`src/rtl/slew_pkg.sv`:
```
// Shared definitions for the slew-rate checker: FSM state encoding,
// default widths, and the saturating-counter helper.
// Latency: n/a (package). Backpressure: n/a.
package slew_pkg;

  localparam int DEF_DATA_W = 6;
  localparam int DEF_STEP_W = 3;
  localparam int DEF_CNT_W  = 8;

  // Plain 2-bit constants so older tooling and waveform viewers see stable codes.
  typedef logic [1:0] state_t;
  localparam state_t ST_IDLE    = 2'd0;  // no reference sample held
  localparam state_t ST_TRACK   = 2'd1;  // reference held, not yet settled
  localparam state_t ST_SETTLED = 2'd2;  // target reached and held

  // Increment v, holding at 2^w-1. Callers cast the result back to their width.
  function automatic logic [31:0] sat_inc(input logic [31:0] v, input int unsigned w);
    logic [31:0] max_v;
    max_v = (w >= 32) ? '1 : ((32'd1 << w) - 32'd1);
    return (v >= max_v) ? v : (v + 32'd1);
  endfunction

endpackage

```
`src/rtl/slew_abs_delta.sv`:
```
// Combinational |a-b| without wrap, plus slew legality against step_size
// with the direct-load exemption (a == target and target <= step_size).
// Latency: 0 cycles (pure combinational). Backpressure: none.
//
// Ports:
//   a, b        : current sample and previous reference
//   target      : unlimited value the limiter is tracking
//   step_size   : maximum permitted change per sample
//   delta       : |a-b| at DATA_W+1 bits
//   legal       : change is within the slew limit or exempt
module slew_abs_delta
  import slew_pkg::*;
#(
  parameter int DATA_W = DEF_DATA_W,
  parameter int STEP_W = DEF_STEP_W
) (
  input  logic [DATA_W-1:0] a,
  input  logic [DATA_W-1:0] b,
  input  logic [DATA_W-1:0] target,
  input  logic [STEP_W-1:0] step_size,
  output logic [DATA_W:0]   delta,
  output logic              legal
);

  // Common compare width so neither operand is truncated.
  localparam int CW = (DATA_W + 1 > STEP_W) ? DATA_W + 1 : STEP_W;

  logic [DATA_W:0] a_x;
  logic [DATA_W:0] b_x;
  logic [CW-1:0]   d_cmp;
  logic [CW-1:0]   s_cmp;
  logic [CW-1:0]   t_cmp;
  logic            within_step;
  logic            exempt;

  assign a_x   = {1'b0, a};
  assign b_x   = {1'b0, b};
  assign delta = (a_x >= b_x) ? (a_x - b_x) : (b_x - a_x);

  assign d_cmp = CW'(delta);
  assign s_cmp = CW'(step_size);
  assign t_cmp = CW'(target);

  assign within_step = (d_cmp <= s_cmp);
  // The limiter loads small targets directly instead of ramping to them.
  assign exempt      = (a == target) && (t_cmp <= s_cmp);
  assign legal       = within_step || exempt;

endmodule

```
`src/rtl/slew_monitor.sv`:
```
// Slew-rate checker on a rate-limited stream: counts violations, captures the
// first offending delta, and measures time-to-settle on target.
// Latency: all outputs registered, 1 cycle after the valid sample. Backpressure: none (always accepts).
//
// Ports:
//   clk, reset, clear : clock, sync active-high reset, sync soft clear (same effect)
//   valid, sample     : sample strobe and rate-limited data
//   target, step_size : value being tracked and permitted per-sample change
//   violation, viol_count, first_delta : sticky flag, saturating count, first |delta|
//   settled, settle_time, busy         : SETTLED state, latched settle time, TRACK state
module slew_monitor
  import slew_pkg::*;
#(
  parameter int DATA_W      = DEF_DATA_W,
  parameter int STEP_W      = DEF_STEP_W,
  parameter int CNT_W       = DEF_CNT_W,
  parameter int SETTLE_HOLD = 4
) (
  input  logic              clk,
  input  logic              reset,
  input  logic              clear,
  input  logic              valid,
  input  logic [DATA_W-1:0] sample,
  input  logic [DATA_W-1:0] target,
  input  logic [STEP_W-1:0] step_size,
  output logic              violation,
  output logic [CNT_W-1:0]  viol_count,
  output logic [DATA_W-1:0] first_delta,
  output logic              settled,
  output logic [CNT_W-1:0]  settle_time,
  output logic              busy
);

  state_t            state_q, state_d;
  logic [DATA_W-1:0] prev_q, prev_d;
  logic [DATA_W-1:0] tgt_q;
  logic              violation_q, violation_d;
  logic [CNT_W-1:0]  viol_cnt_q, viol_cnt_d;
  logic [DATA_W-1:0] first_delta_q, first_delta_d;
  logic [CNT_W-1:0]  timer_q, timer_d;
  logic [CNT_W-1:0]  settle_time_q, settle_time_d;
  logic [3:0]        match_q, match_d;

  logic [DATA_W:0]   delta;
  logic              legal;
  logic              on_tgt;
  logic              tgt_chg;
  logic [3:0]        match_base;

  slew_abs_delta #(
    .DATA_W (DATA_W),
    .STEP_W (STEP_W)
  ) u_delta (
    .a         (sample),
    .b         (prev_q),
    .target    (target),
    .step_size (step_size),
    .delta     (delta),
    .legal     (legal)
  );

  assign on_tgt  = (sample == target);
  assign tgt_chg = (target != tgt_q);

  always_comb begin
    state_d       = state_q;
    prev_d        = prev_q;
    violation_d   = violation_q;
    viol_cnt_d    = viol_cnt_q;
    first_delta_d = first_delta_q;
    timer_d       = timer_q;
    settle_time_d = settle_time_q;
    match_d       = match_q;
    match_base    = 4'd0;

    // Slew check applies to every sample once a reference is held,
    // including the sample that knocks SETTLED back to TRACK.
    if (valid && (state_q != ST_IDLE)) begin
      prev_d = sample;
      if (!legal) begin
        violation_d = 1'b1;
        viol_cnt_d  = CNT_W'(sat_inc(32'(viol_cnt_q), CNT_W));
        if (!violation_q) begin
          first_delta_d = DATA_W'(delta);
        end
      end
    end

    case (state_q)
      ST_IDLE: begin
        if (valid) begin
          prev_d  = sample;
          timer_d = CNT_W'(1);
          match_d = on_tgt ? 4'd1 : 4'd0;
          // SETTLE_HOLD of 1 lets the very first on-target sample settle.
          if (match_d == 4'(SETTLE_HOLD)) begin
            settle_time_d = timer_d;
            state_d       = ST_SETTLED;
          end else begin
            state_d = ST_TRACK;
          end
        end
      end

      ST_TRACK: begin
        if (valid) begin
          timer_d    = CNT_W'(sat_inc(32'(timer_q), CNT_W));
          // A target move restarts the on-target run, but the sample itself may still count.
          match_base = tgt_chg ? 4'd0 : match_q;
          match_d    = on_tgt ? (match_base + 4'd1) : 4'd0;
          if (match_d == 4'(SETTLE_HOLD)) begin
            settle_time_d = timer_d;
            state_d       = ST_SETTLED;
          end
        end else if (tgt_chg) begin
          match_d = 4'd0;
        end
      end

      ST_SETTLED: begin
        if (tgt_chg || (valid && !on_tgt)) begin
          state_d = ST_TRACK;
          timer_d = '0;
          match_d = 4'd0;
        end
      end

      default: begin
        state_d = ST_IDLE;
      end
    endcase
  end

  always_ff @(posedge clk) begin
    if (reset || clear) begin
      state_q       <= ST_IDLE;
      prev_q        <= '0;
      tgt_q         <= '0;
      violation_q   <= 1'b0;
      viol_cnt_q    <= '0;
      first_delta_q <= '0;
      timer_q       <= '0;
      settle_time_q <= '0;
      match_q       <= 4'd0;
    end else begin
      state_q       <= state_d;
      prev_q        <= prev_d;
      tgt_q         <= target;
      violation_q   <= violation_d;
      viol_cnt_q    <= viol_cnt_d;
      first_delta_q <= first_delta_d;
      timer_q       <= timer_d;
      settle_time_q <= settle_time_d;
      match_q       <= match_d;
    end
  end

  assign violation   = violation_q;
  assign viol_count  = viol_cnt_q;
  assign first_delta = first_delta_q;
  assign settle_time = settle_time_q;
  assign settled     = (state_q == ST_SETTLED);
  assign busy        = (state_q == ST_TRACK);

endmodule

```
`config.mk`:
```
export PLATFORM = ihp-sg13g2
export DESIGN_NAME = slew_monitor
export DESIGN_NICKNAME = d
export VERILOG_FILES = /design/src/rtl/slew_pkg.sv /design/src/rtl/slew_abs_delta.sv /design/src/rtl/slew_monitor.sv
export SDC_FILE = /design/constraint.sdc
export NUM_CORES = 1
export LEC_CHECK = 0
export BUFFER_PORTS_ARGS = -buffer_cell sg13g2_buf_2
export CORE_ASPECT_RATIO = 1.4
export CORE_MARGIN = 20
export CORE_UTILIZATION = 41
export CTS_BUF_LIST = sg13g2_buf_2
export CTS_CLUSTER_DIAMETER = 30
export CTS_CLUSTER_SIZE = 6
export DETAILED_ROUTE_END_ITERATION = 10
export MAX_ROUTING_LAYER = Metal4
export PLACE_DENSITY = 0.63
export SYNTH_ARGS = -nofsm -noshare
export SYNTH_HDL_FRONTEND = slang
export SYNTH_SLANG_ARGS = --single-unit
export TNS_END_PERCENT = 30
```
`constraint.sdc`:
```
create_clock -name clk -period 2.94 [get_ports clk]
set_input_delay 0.735 -clock clk [delete_from_list [all_inputs] [get_ports clk]]
set_output_delay 0.735 -clock clk [all_outputs]
set_load 0.02 [all_outputs]
```
==> metrics.yaml, run 1 <==
netlist.area_leader.share: 0.3963
finalWeightedCongestion: 0.6108
clock.fmax_mhz: 382.9
comb_power_share: 0.098
timing.critical_path.from_type: "input pin"
ctsLongestPathBuffers: 2
overflow: 0
grt_pass1_wl_um: 18640
timing.critical_path.arrival_ps: 2760
grt_setup_unrepaired: "no"
sequentialPowerShare: 0.726
synth_seq_area_share: 0.3963
routedLengthmetal2_um: 7046
flow.area_growth_from_synthesis_pct: 9.826
setup.worst_path.class: "input pin to flop"
ios: 44
power_density_nw_per_um2: 187.9
post_drt_antenna_nets: 0
most_frequent_cell_after_synthesis: "sg13g2_a21oi_1"
synth_cell_types: 37
detail_route.wirelength_um: 11680
vias_per_cell: 5.960
power_frac_clock: 0.176
post_cts_resize_count: 0
slew_viol_final: 0
cts_post_setup_buffers_inserted: 0
synth_top_cells_by_count: "61 x sg13g2_a21oi_1, 49 x sg13g2_dfrbpq_1, 36 x sg13g2_nand2_1"
yosys_most_used_dff: "sg13g2_dfrbpq_1"
std_cell_rows: 37
vias_in_the_first_global_route: 2954
syn_area_um2: 6056
slew-limit-headroom: 0.8562
cts_tree: "done"
portBuffers: 43
placeableCoreArea_um2: 14300
switching_share: 0.1900
htree_num_levels: 3
grtUsageTotal: 0.08772
cp.required_ps: 3090
dieHeight_um: 183.8
timing.final.crit_period_ps: 2611
cts_inserted_buffers: 9
setup-violations-final: 0
final.setup.tns_ps: 0
critPathMaxFanout: 7
end_kind: "flop"
timing_hold_violations_final: 0
insertion_delay_ps: 280
internal_power_w: 0.001012
slew_at_the_pin_with_the_worst_max_slew_slack_ps: 360.6
ys_warnings: 1
postCtsHoldBufs: 0
antenna_found_initial: 0
post_synth_main_area_contributors: "sg13g2_dfrbpq_1 40%, sg13g2_a21oi_1 9.1%, sg13g2_a221oi_1 4.3%, sg13g2_nand2_1 4.3%, sg13g2_nor2_1 3.8%"
clk_transition_reported_paths_ps: 90
drt-pass1-iter-count: 4
hpwlAfterDp_um: 9356
initial_drt_markers: 211
routedWlPerCell_um: 23.09
fanout_violations: 0
grt_start_max_net_pins: 9
vdd_drop_max_mv: 1.585
antennaDiodeCount: 0
die_width_um: 142.7
switching_power_w: 0.0002375
detailroute.via_count: 3016
drc: 0
synth_top_cell_by_area: "sg13g2_dfrbpq_1"
post_synthesis_register_bit_count: 49
floorplan.initialDensity: 0.4236
status: "finished, final reports clean"
hold_path.class: "flop to flop"
fin_nets: 520
dpl_worst_slack_ps: 73.79
count_of_clock_tree_sinks: 49
period_share: 0.8882
power.leakage_nw: 492.9
setup_ws_ps: 328.7
nWellTaps: 0
design.die.area_um2: 26230
root_buffer: "sg13g2_buf_2"
layout-drive-gt1-share: 0.1364
wl_metal3_um: 4221
route.metal4.wl_um: 417
top_signal_layer_used: "Metal4"
maxCapViolCount: 0
finClkSkew_ps: 13.01
post_synth_inst_count: 417
syn_avg_cell_area_um2: 14.52
[per-stage QoR]
stage	util	hold WS, ps	cell area (µm²)	power (W)	instances
6_report	0.4652	301.3	6652	0.001250	506
5_1_grt	0.4652	329.6	6652	0.001304	506
2_1_floorplan	-	276.1	6405	0.001019	465
3_3_place_gp	0.4568	279.1	6532	0.001048	490
3_5_place_dp	0.4568	284.2	6532	0.001049	490
4_1_cts	0.4652	310.3	6652	0.001263	506
[registers in the layout, summed over array words and instances, names as in the netlist]
register	cells
state_q	2
tgt_q	6
viol_count	8
first_delta	6
violation	1
prev_q	6
match_q	4
settle_time	8
timer_q	8
[power groups by stage]
stage          clock (W)  sequential [W]  combinational, W
3_5_place_dp           0        0.000927          0.000122
5_1_grt         0.000262        0.000903          0.000139
2_1_floorplan          0        0.000926         0.0000930
4_1_cts         0.000235        0.000905          0.000122
6_report        0.000220        0.000907          0.000123
3_3_place_gp           0        0.000927          0.000121
[kinds of logic after synthesis]
group	share of synthesized area
simple gates	0.2783
compound gates	0.1905
buf+inv	0.08149
flops	0.3963
xor+xnor	0.04314
mux	0.008987
other cells	0.001198
[final cells by class]
type | count | area (µm²)
Multi-Input combinational cell | 312 | 3155
Timing Repair Buffer | 58 | 499.0
Sequential cell | 49 | 2400
Clock buffer | 9 | 81.65
Fill cell | 909 | 7648
Clock inverter | 7 | 38.10
Tie cell | 49 | 355.6
Inverter | 22 | 121.6
[layout by cell type, fill, tap and decap left out, types with 6 or more instances in the layout]
cell and instances:
sg13g2_a21oi_1 61, sg13g2_a221oi_1 18, sg13g2_o21ai_1 24, sg13g2_tiehi 49, sg13g2_nand3_1 18, sg13g2_inv_1 28
sg13g2_or2_1 6, sg13g2_xnor2_1 10, sg13g2_nor2b_1 10, sg13g2_nor2_1 32, sg13g2_buf_2 52, sg13g2_nand2_1 36
sg13g2_and3_1 7, sg13g2_dfrbpq_1 49, sg13g2_buf_1 15, sg13g2_and2_1 19, sg13g2_xor2_1 8, sg13g2_nand2b_1 8
sg13g2_nor3_1 6
[layer usage]
| layer | up-vias | track usage |
|---|---|---|
| Metal2 | 1332 | 0.1826 |
| Metal5 | - | - |
| Metal1 | 1611 | - |
| Metal3 | 73 | 0.07995 |
| Metal4 | 0 | 0.002808 |
[critical path, cell delays in order]
cell and delay [ps]:
sg13g2_buf_2 90, sg13g2_nor2b_2 130, sg13g2_a221oi_1 140, sg13g2_or4_1 280, sg13g2_a21oi_2 180, sg13g2_nor2_1 80
sg13g2_a221oi_1 300, sg13g2_a221oi_1 170, sg13g2_or4_1 320, sg13g2_buf_1 160, sg13g2_and4_1 120, sg13g2_nor3_2 60
[path summary, 6_finish.rpt]
check / start / to / slack, ps / depth (start not counted)
setup reg to reg: prev_q[0] / viol_count[4] / 560 / 11
hold / removal: first_delta[0] / first_delta[0] / 300 / 2
setup / recovery: sample[0] / viol_count[4] / 330 / 12
hold reg to reg: first_delta[0] / first_delta[0] / 300 / 2
No activity file was read; power rests on OpenSTA's default activity.
==> inputs of run 2 (changes only) <==
==> constraint.sdc (replaced) <==
create_clock -name clk -period 2.7 [get_ports clk]
set_input_delay 0.675 -clock clk [delete_from_list [all_inputs] [get_ports clk]]
set_output_delay 0.675 -clock clk [all_outputs]
set_load 0.02 [all_outputs]
==> run 2 against run 1 <==
- clock power rose by 9.1%
- register-to-register slack got worse by 80 ps
- worst hold slack barely moved
- core utilization rose by 0.80 points
- count of clock-buffer cells in the layout did not move
- via count fell by 0.86%
- sequential share of layout area fell by 0.61 points
- non-clock buffer count rose by 15
- critical endpoint unchanged
- first-iteration DRC count fell by 17%
- sequential cell count did not move
- die area did not move
==> metrics.yaml, run 2 (same netlist as run 1, synthesis figures left out) <==
critPathBufInv: 3
crit_slowest_cell: "sg13g2_or4_1"
die_width_um: 142.7
detailroute.via_count: 2990
power_density_nw_per_um2: 201.9
antenna_found_initial: 0
floorplan.initialDensity: 0.4236
power.leakage_nw: 484.5
dieHeight_um: 183.8
critPathLaunch: "sample[0]"
fin_nets: 535
status: "finished, final reports clean"
ios: 44
portBuffers: 43
top_library_cells_by_usage_in_the_layout_fill_and_taps_aside: "61 x sg13g2_a21oi_1, 55 x sg13g2_buf_2, 49 x sg13g2_dfrbpq_1, 49 x sg13g2_tiehi, 36 x sg13g2_nand2_1"
hold_slack_ps: 300.8
setup.worst_path.class: "input pin to flop"
overflow: 0
flow.area_growth_from_synthesis_pct: 11.71
hold_path.class: "flop to flop"
std_cell_rows: 37
cts_post_setup_buffers_inserted: 0
period_share: 0.9090
cts_inserted_buffers: 9
finalWeightedCongestion: 0.6175
hpwlAfterDp_um: 9450
postCtsHoldBufs: 0
vdd_drop_max_mv: 2.793
vias_in_the_first_global_route: 3076
clk_transition_reported_paths_ps: 80
critPathMaxFanout: 7
min-delay-start: "first_delta[0]"
dpl_worst_slack_ps: -5.452
grtUsageTotal: 0.08852
timing.reg2reg.worst_path_depth: 12
layout-drive-gt1-share: 0.1382
vias_per_cell: 5.739
setup_ws_ps: 245.6
cts_tree: "done"
slew_at_the_pin_with_the_worst_max_slew_slack_ps: 359.0
crit_path_max_incr_delay_ps: 310
worst_r2r_endpoint: "viol_count[6]"
fanout_violations: 0
cp.required_ps: 2850
antennaDiodeCount: 0
grt_setup_unrepaired: "no"
slew_viol_final: 0
drt-pass1-iter-count: 4
grt_pass1_wl_um: 19020
post_cts_resize_count: 0
timing.final.crit_period_ps: 2454
crit_cells: 13
drc: 0
dpl.cell_count: 505
root_buffer: "sg13g2_buf_2"
critical_path.cell_chain: "buf_2 > buf_1 > nor2b_2 > o21ai_1 > nand2_1 > a221oi_1 > or4_1 > a221oi_1 > a21oi_1 > or4_1 > buf_2 > and4_1 > nor3_2"
placeableCoreArea_um2: 14300
min_path_cells: 2
post_drt_antenna_nets: 0
holdPathEnd: "first_delta[0]"
postLayoutCoreUtil: 0.4732
timing.critical_path.from_type: "input pin"
worstReg2RegStart: "prev_q[0]"
ctsLongestPathBuffers: 2
routedWlPerCell_um: 22.95
detail_route.wirelength_um: 11960
clock.fmax_mhz: 407.4
initial_drt_markers: 175
htree_num_levels: 3
critPathTopFamily: "simple AND/OR/NAND/NOR gates"
design.die.area_um2: 26230
timing.critical_path.arrival_ps: 2600
insertion_delay_ps: 270
setup-violations-final: 0
layout.cells.most_common: "sg13g2_a21oi_1"
slew-limit-headroom: 0.8568
maxCapViolCount: 0
fin_cells: 521
worst-r2r-setup-slack_ps: 480
end_kind: "flop"
finClkSkew_ps: 17.23
count_of_clock_tree_sinks: 49
timing_hold_violations_final: 0
nWellTaps: 0
grt_start_max_net_pins: 9
-- run 2: changes by cell type in the layout (fill, tap and decap cells not counted) --
cell,delta
sg13g2_buf_1,+12
sg13g2_buf_2,+3
-- run 2: layer usage --
metal   vias up  track usage  wire [µm]
Metal1     1636            -          -
Metal2     1297       0.1797       7198
Metal3       57      0.08530       4344
Metal4        0     0.001404        416
Metal5        -            -          0
-- run 2: worst max-delay path by stage --
| stage | slack (ps) | end |
|---|---|---|
| global route | 160 | viol_count[4] |
| global placement | 30 | viol_count[6] |
| finish | 250 | viol_count[4] |
| CTS | 290 | viol_count[4] |
| floorplan | 230 | viol_count[6] |
| detailed placement | -5 | viol_count[6] |
-- run 2: per-stage QoR --
step                power (W)  instance area, µm²  setup TNS [ps]
finish               0.001366                6766               0
global route         0.001423                6766               0
CTS                  0.001380                6766               0
detailed placement   0.001148                6646          -10.27
global placement     0.001147                6646               0
floorplan            0.001110                6405               0
-- run 2: area by class of cell --
cell class	count	area (µm²)
fill	911	7533
multi-input combinational	312	3155
sequential	49	2400
timing repair buffer	73	613.3
tie	49	355.6
inverter	22	121.6
clock buffer	9	81.65
clock inverter	7	38.10
-- run 2: tightest hold or removal path, cell delays in order (launching register included) --
cell and delay [ps]:
sg13g2_dfrbpq_1 200, sg13g2_inv_1 30, sg13g2_a21oi_1 50
-- run 2: report_power, final --
part | total [W] | internal (W) | switching, W
sequential | 0.000988 | 0.000981 | 0.00000624
clock | 0.000240 | 0.0000742 | 0.000165
combinational | 0.000139 | 0.0000491 | 0.0000895
total | 0.00137 | 0.00110 | 0.000261
==> inputs of run 3 (changes only) <==
--- a/config.mk
+++ b/config.mk
@@ -5,6 +5,7 @@
 export SDC_FILE = /design/constraint.sdc
 export NUM_CORES = 1
 export LEC_CHECK = 0
+export ABC_AREA = 1
 export BUFFER_PORTS_ARGS = -buffer_cell sg13g2_buf_2
 export CORE_ASPECT_RATIO = 1.4
 export CORE_MARGIN = 20
@@ -14,7 +15,7 @@
 export CTS_CLUSTER_SIZE = 6
 export DETAILED_ROUTE_END_ITERATION = 10
 export MAX_ROUTING_LAYER = Metal4
-export PLACE_DENSITY = 0.63
+export PLACE_DENSITY = 0.64
 export SYNTH_ARGS = -nofsm -noshare
 export SYNTH_HDL_FRONTEND = slang
 export SYNTH_SLANG_ARGS = --single-unit
==> run 3 against run 2 <==
- combinational power about the same
- synthesized cell count decreased by 1.2%
- largest power group unchanged
- sequential power about the same
- critical path type unchanged
==> metrics.yaml, run 3 <==
fanout_violations: 0
design.die.area_um2: 24120
wl_metal3_um: 3721
drt-pass1-iter-count: 4
hpwlAfterDp_um: 8254
routedWlPerCell_um: 19.40
die_width_um: 137.1
route.metal4.wl_um: 324
synth_cell_types: 26
cts_tree: "done"
slew_viol_final: 0
finClkSkew_ps: 10.10
setup.worst_path.class: "input pin to flop"
stdcell_area_um2: 6298
synth_simple_gate_area_share: 0.3022
ctsLongestPathBuffers: 2
power_density_nw_per_um2: 217.1
finalWeightedCongestion: 0.6189
post_synth_inst_count: 412
dieHeight_um: 175.9
std_cell_rows: 35
antennaDiodeCount: 0
switching_power_w: 0.0002625
hold_slack_ps: 297.5
synth-xor-area-share: 0.02951
detailroute.via_count: 2791
initial_drt_markers: 158
overflow: 0
synth_comb_area_leader: "simple AND/OR/NAND/NOR gates"
critPathMaxFanout: 8
internal_power_w: 0.001104
comb_power_share: 0.100
sequentialPowerShare: 0.724
layout-drive-gt1-share: 0.1543
min_path_cells: 2
postCtsHoldBufs: 0
ios: 44
hold_path.class: "flop to flop"
most_frequent_cell_after_synthesis: "sg13g2_nand2_1"
detail_route.wirelength_um: 10180
cp.required_ps: 2850
antenna_found_initial: 0
clk_transition_reported_paths_ps: 70
insertion_delay_ps: 270
timing.critical_path.from_type: "input pin"
grt_start_max_net_pins: 9
maxCapViolCount: 0
vdd_drop_max_mv: 2.208
post-layout-total-power_w: 0.001367
end_kind: "flop"
floorplan.initialDensity: 0.4239
synth_mux_area_frac: 0
synth_top_cells_by_count: "66 x sg13g2_nand2_1, 59 x sg13g2_inv_1, 58 x sg13g2_nor2_1"
timing.critical_path.arrival_ps: 2230
vias_in_the_first_global_route: 2746
final.setup.tns_ps: 0
switching_share: 0.1920
nWellTaps: 0
slew_at_the_pin_with_the_worst_max_slew_slack_ps: 400.3
slew-limit-headroom: 0.8403
timing.final.crit_period_ps: 2082
status: "finished, final reports clean"
count_of_clock_tree_sinks: 49
timing.reg2reg.worst_path_depth: 18
grt_pass1_wl_um: 16750
worst-r2r-setup-slack_ps: 900
synth_top_cell_by_area: "sg13g2_dfrbpq_1"
postLayoutCoreUtil: 0.4934
post_synth_main_area_contributors: "sg13g2_dfrbpq_1 44%, sg13g2_nand2_1 8.9%, sg13g2_nor2_1 7.8%, sg13g2_a21oi_1 6.4%, sg13g2_inv_1 5.9%"
synth_seq_area_share: 0.4437
power_frac_clock: 0.176
timing_hold_violations_final: 0
period_share: 0.7713
grtUsageTotal: 0.08529
post_drt_antenna_nets: 0
vias_per_cell: 5.316
top_library_cells_by_usage_in_the_layout_fill_and_taps_aside: "66 x sg13g2_inv_1, 66 x sg13g2_nand2_1, 58 x sg13g2_nor2_1"
ys_warnings: 1
fin_nets: 539
detailed_place.area_um2: 6178
grt_setup_unrepaired: "no"
clock.fmax_mhz: 480.2
yosys_most_used_dff: "sg13g2_dfrbpq_1"
root_buffer: "sg13g2_buf_2"
post_cts_resize_count: 0
drc: 0
netlist.area_leader.share: 0.4437
routedLengthmetal2_um: 6138
power.leakage_nw: 410.7
htree_num_levels: 3
cts_post_setup_buffers_inserted: 0
syn_area_um2: 5411
placeableCoreArea_um2: 12760
post_synthesis_register_bit_count: 49
portBuffers: 43
syn_avg_cell_area_um2: 13.13
synth-compound-area-share: 0.1371
setup-violations-final: 0
flow.area_growth_from_synthesis_pct: 16.40
cts_inserted_buffers: 9
[run 3: changes by cell type in the layout (fill, tap and decap cells not counted), moves of 7 or more]
cell / before / now
sg13g2_and2_1: 19 / 2
sg13g2_inv_2: 1 / 8
sg13g2_nor2_2: 1 / 8
sg13g2_nand4_1: 5 / 12
sg13g2_nand2_2: 0 / 11
sg13g2_a221oi_1: 18 / 4
sg13g2_nand2_1: 36 / 66
sg13g2_and3_1: 7 / 0
sg13g2_nor2_1: 32 / 58
sg13g2_a21oi_1: 61 / 38
sg13g2_nor2b_1: 10 / 3
sg13g2_inv_1: 28 / 66
sg13g2_buf_1: 27 / 16
[run 3: worst max-delay path, cell delays in order]
cell and delay, ps:
sg13g2_buf_2 70, sg13g2_inv_1 70, sg13g2_nand2_1 40, sg13g2_nand4_1 130, sg13g2_nor3_2 180, sg13g2_nand2_1 140
sg13g2_nor2_1 130, sg13g2_nand2_1 100, sg13g2_inv_1 70, sg13g2_nand2_1 90, sg13g2_nor2_2 100, sg13g2_inv_2 50
sg13g2_buf_1 140, sg13g2_buf_1 150, sg13g2_a21oi_1 90
[run 3: logic make-up after synthesis]
family	after synthesis
DFF	49
xor gates and xnor gates	11
other	1
buffers and inverters	77
AOI/OAI and AO/OA	78
and+or+nand+nor	196
[run 3: cell type report]
cell class,instances,area (µm²)
repair buffers,59,506.2
clock buffers,9,81.65
flip-flops and latches,49,2400
fillers,832,6467
clock inverters,7,38.10
multi-input cells,285,2537
tie cells,49,355.6
inverters,67,379.2
[run 3: metrics by stage]
| stage | instances | setup slack, ps |
|---|---|---|
| 5_1_grt | 525 | 411.4 |
| 6_report | 525 | 617.6 |
| 3_5_place_dp | 509 | 335.2 |
| 2_1_floorplan | 460 | 780.6 |
| 3_3_place_gp | 509 | 339.7 |
| 4_1_cts | 525 | 621.0 |
[run 3: worst paths after layout]
check / startpoint / end
setup / recovery: target[5] / settle_time[5]
hold / removal: settle_time[3] / settle_time[3]
setup reg to reg: prev_q[4] / viol_count[0]
hold reg to reg: settle_time[3] / settle_time[3]
[run 3: power groups by stage]
| stage | Clock, W | Sequential, W | Combinational, W |
|---|---|---|---|
| after CTS | 0.000254 | 0.000988 | 0.000136 |
| after global placement | 0 | 0.00101 | 0.000134 |
| after detailed placement | 0 | 0.00101 | 0.000135 |
| after floorplan | 0 | 0.00101 | 0.0000927 |
| after global routing | 0.000281 | 0.000986 | 0.000155 |
| final | 0.000241 | 0.000989 | 0.000137 |
[run 3: routing by layer]
layer   GRT usage  vias to the layer above  part of all wire
Metal1          -                     1531                 -
Metal2     0.1781                     1201              0.60
Metal3    0.07834                       59              0.37
Metal4   0.001957                        0             0.032
Metal5          -                        -                 0
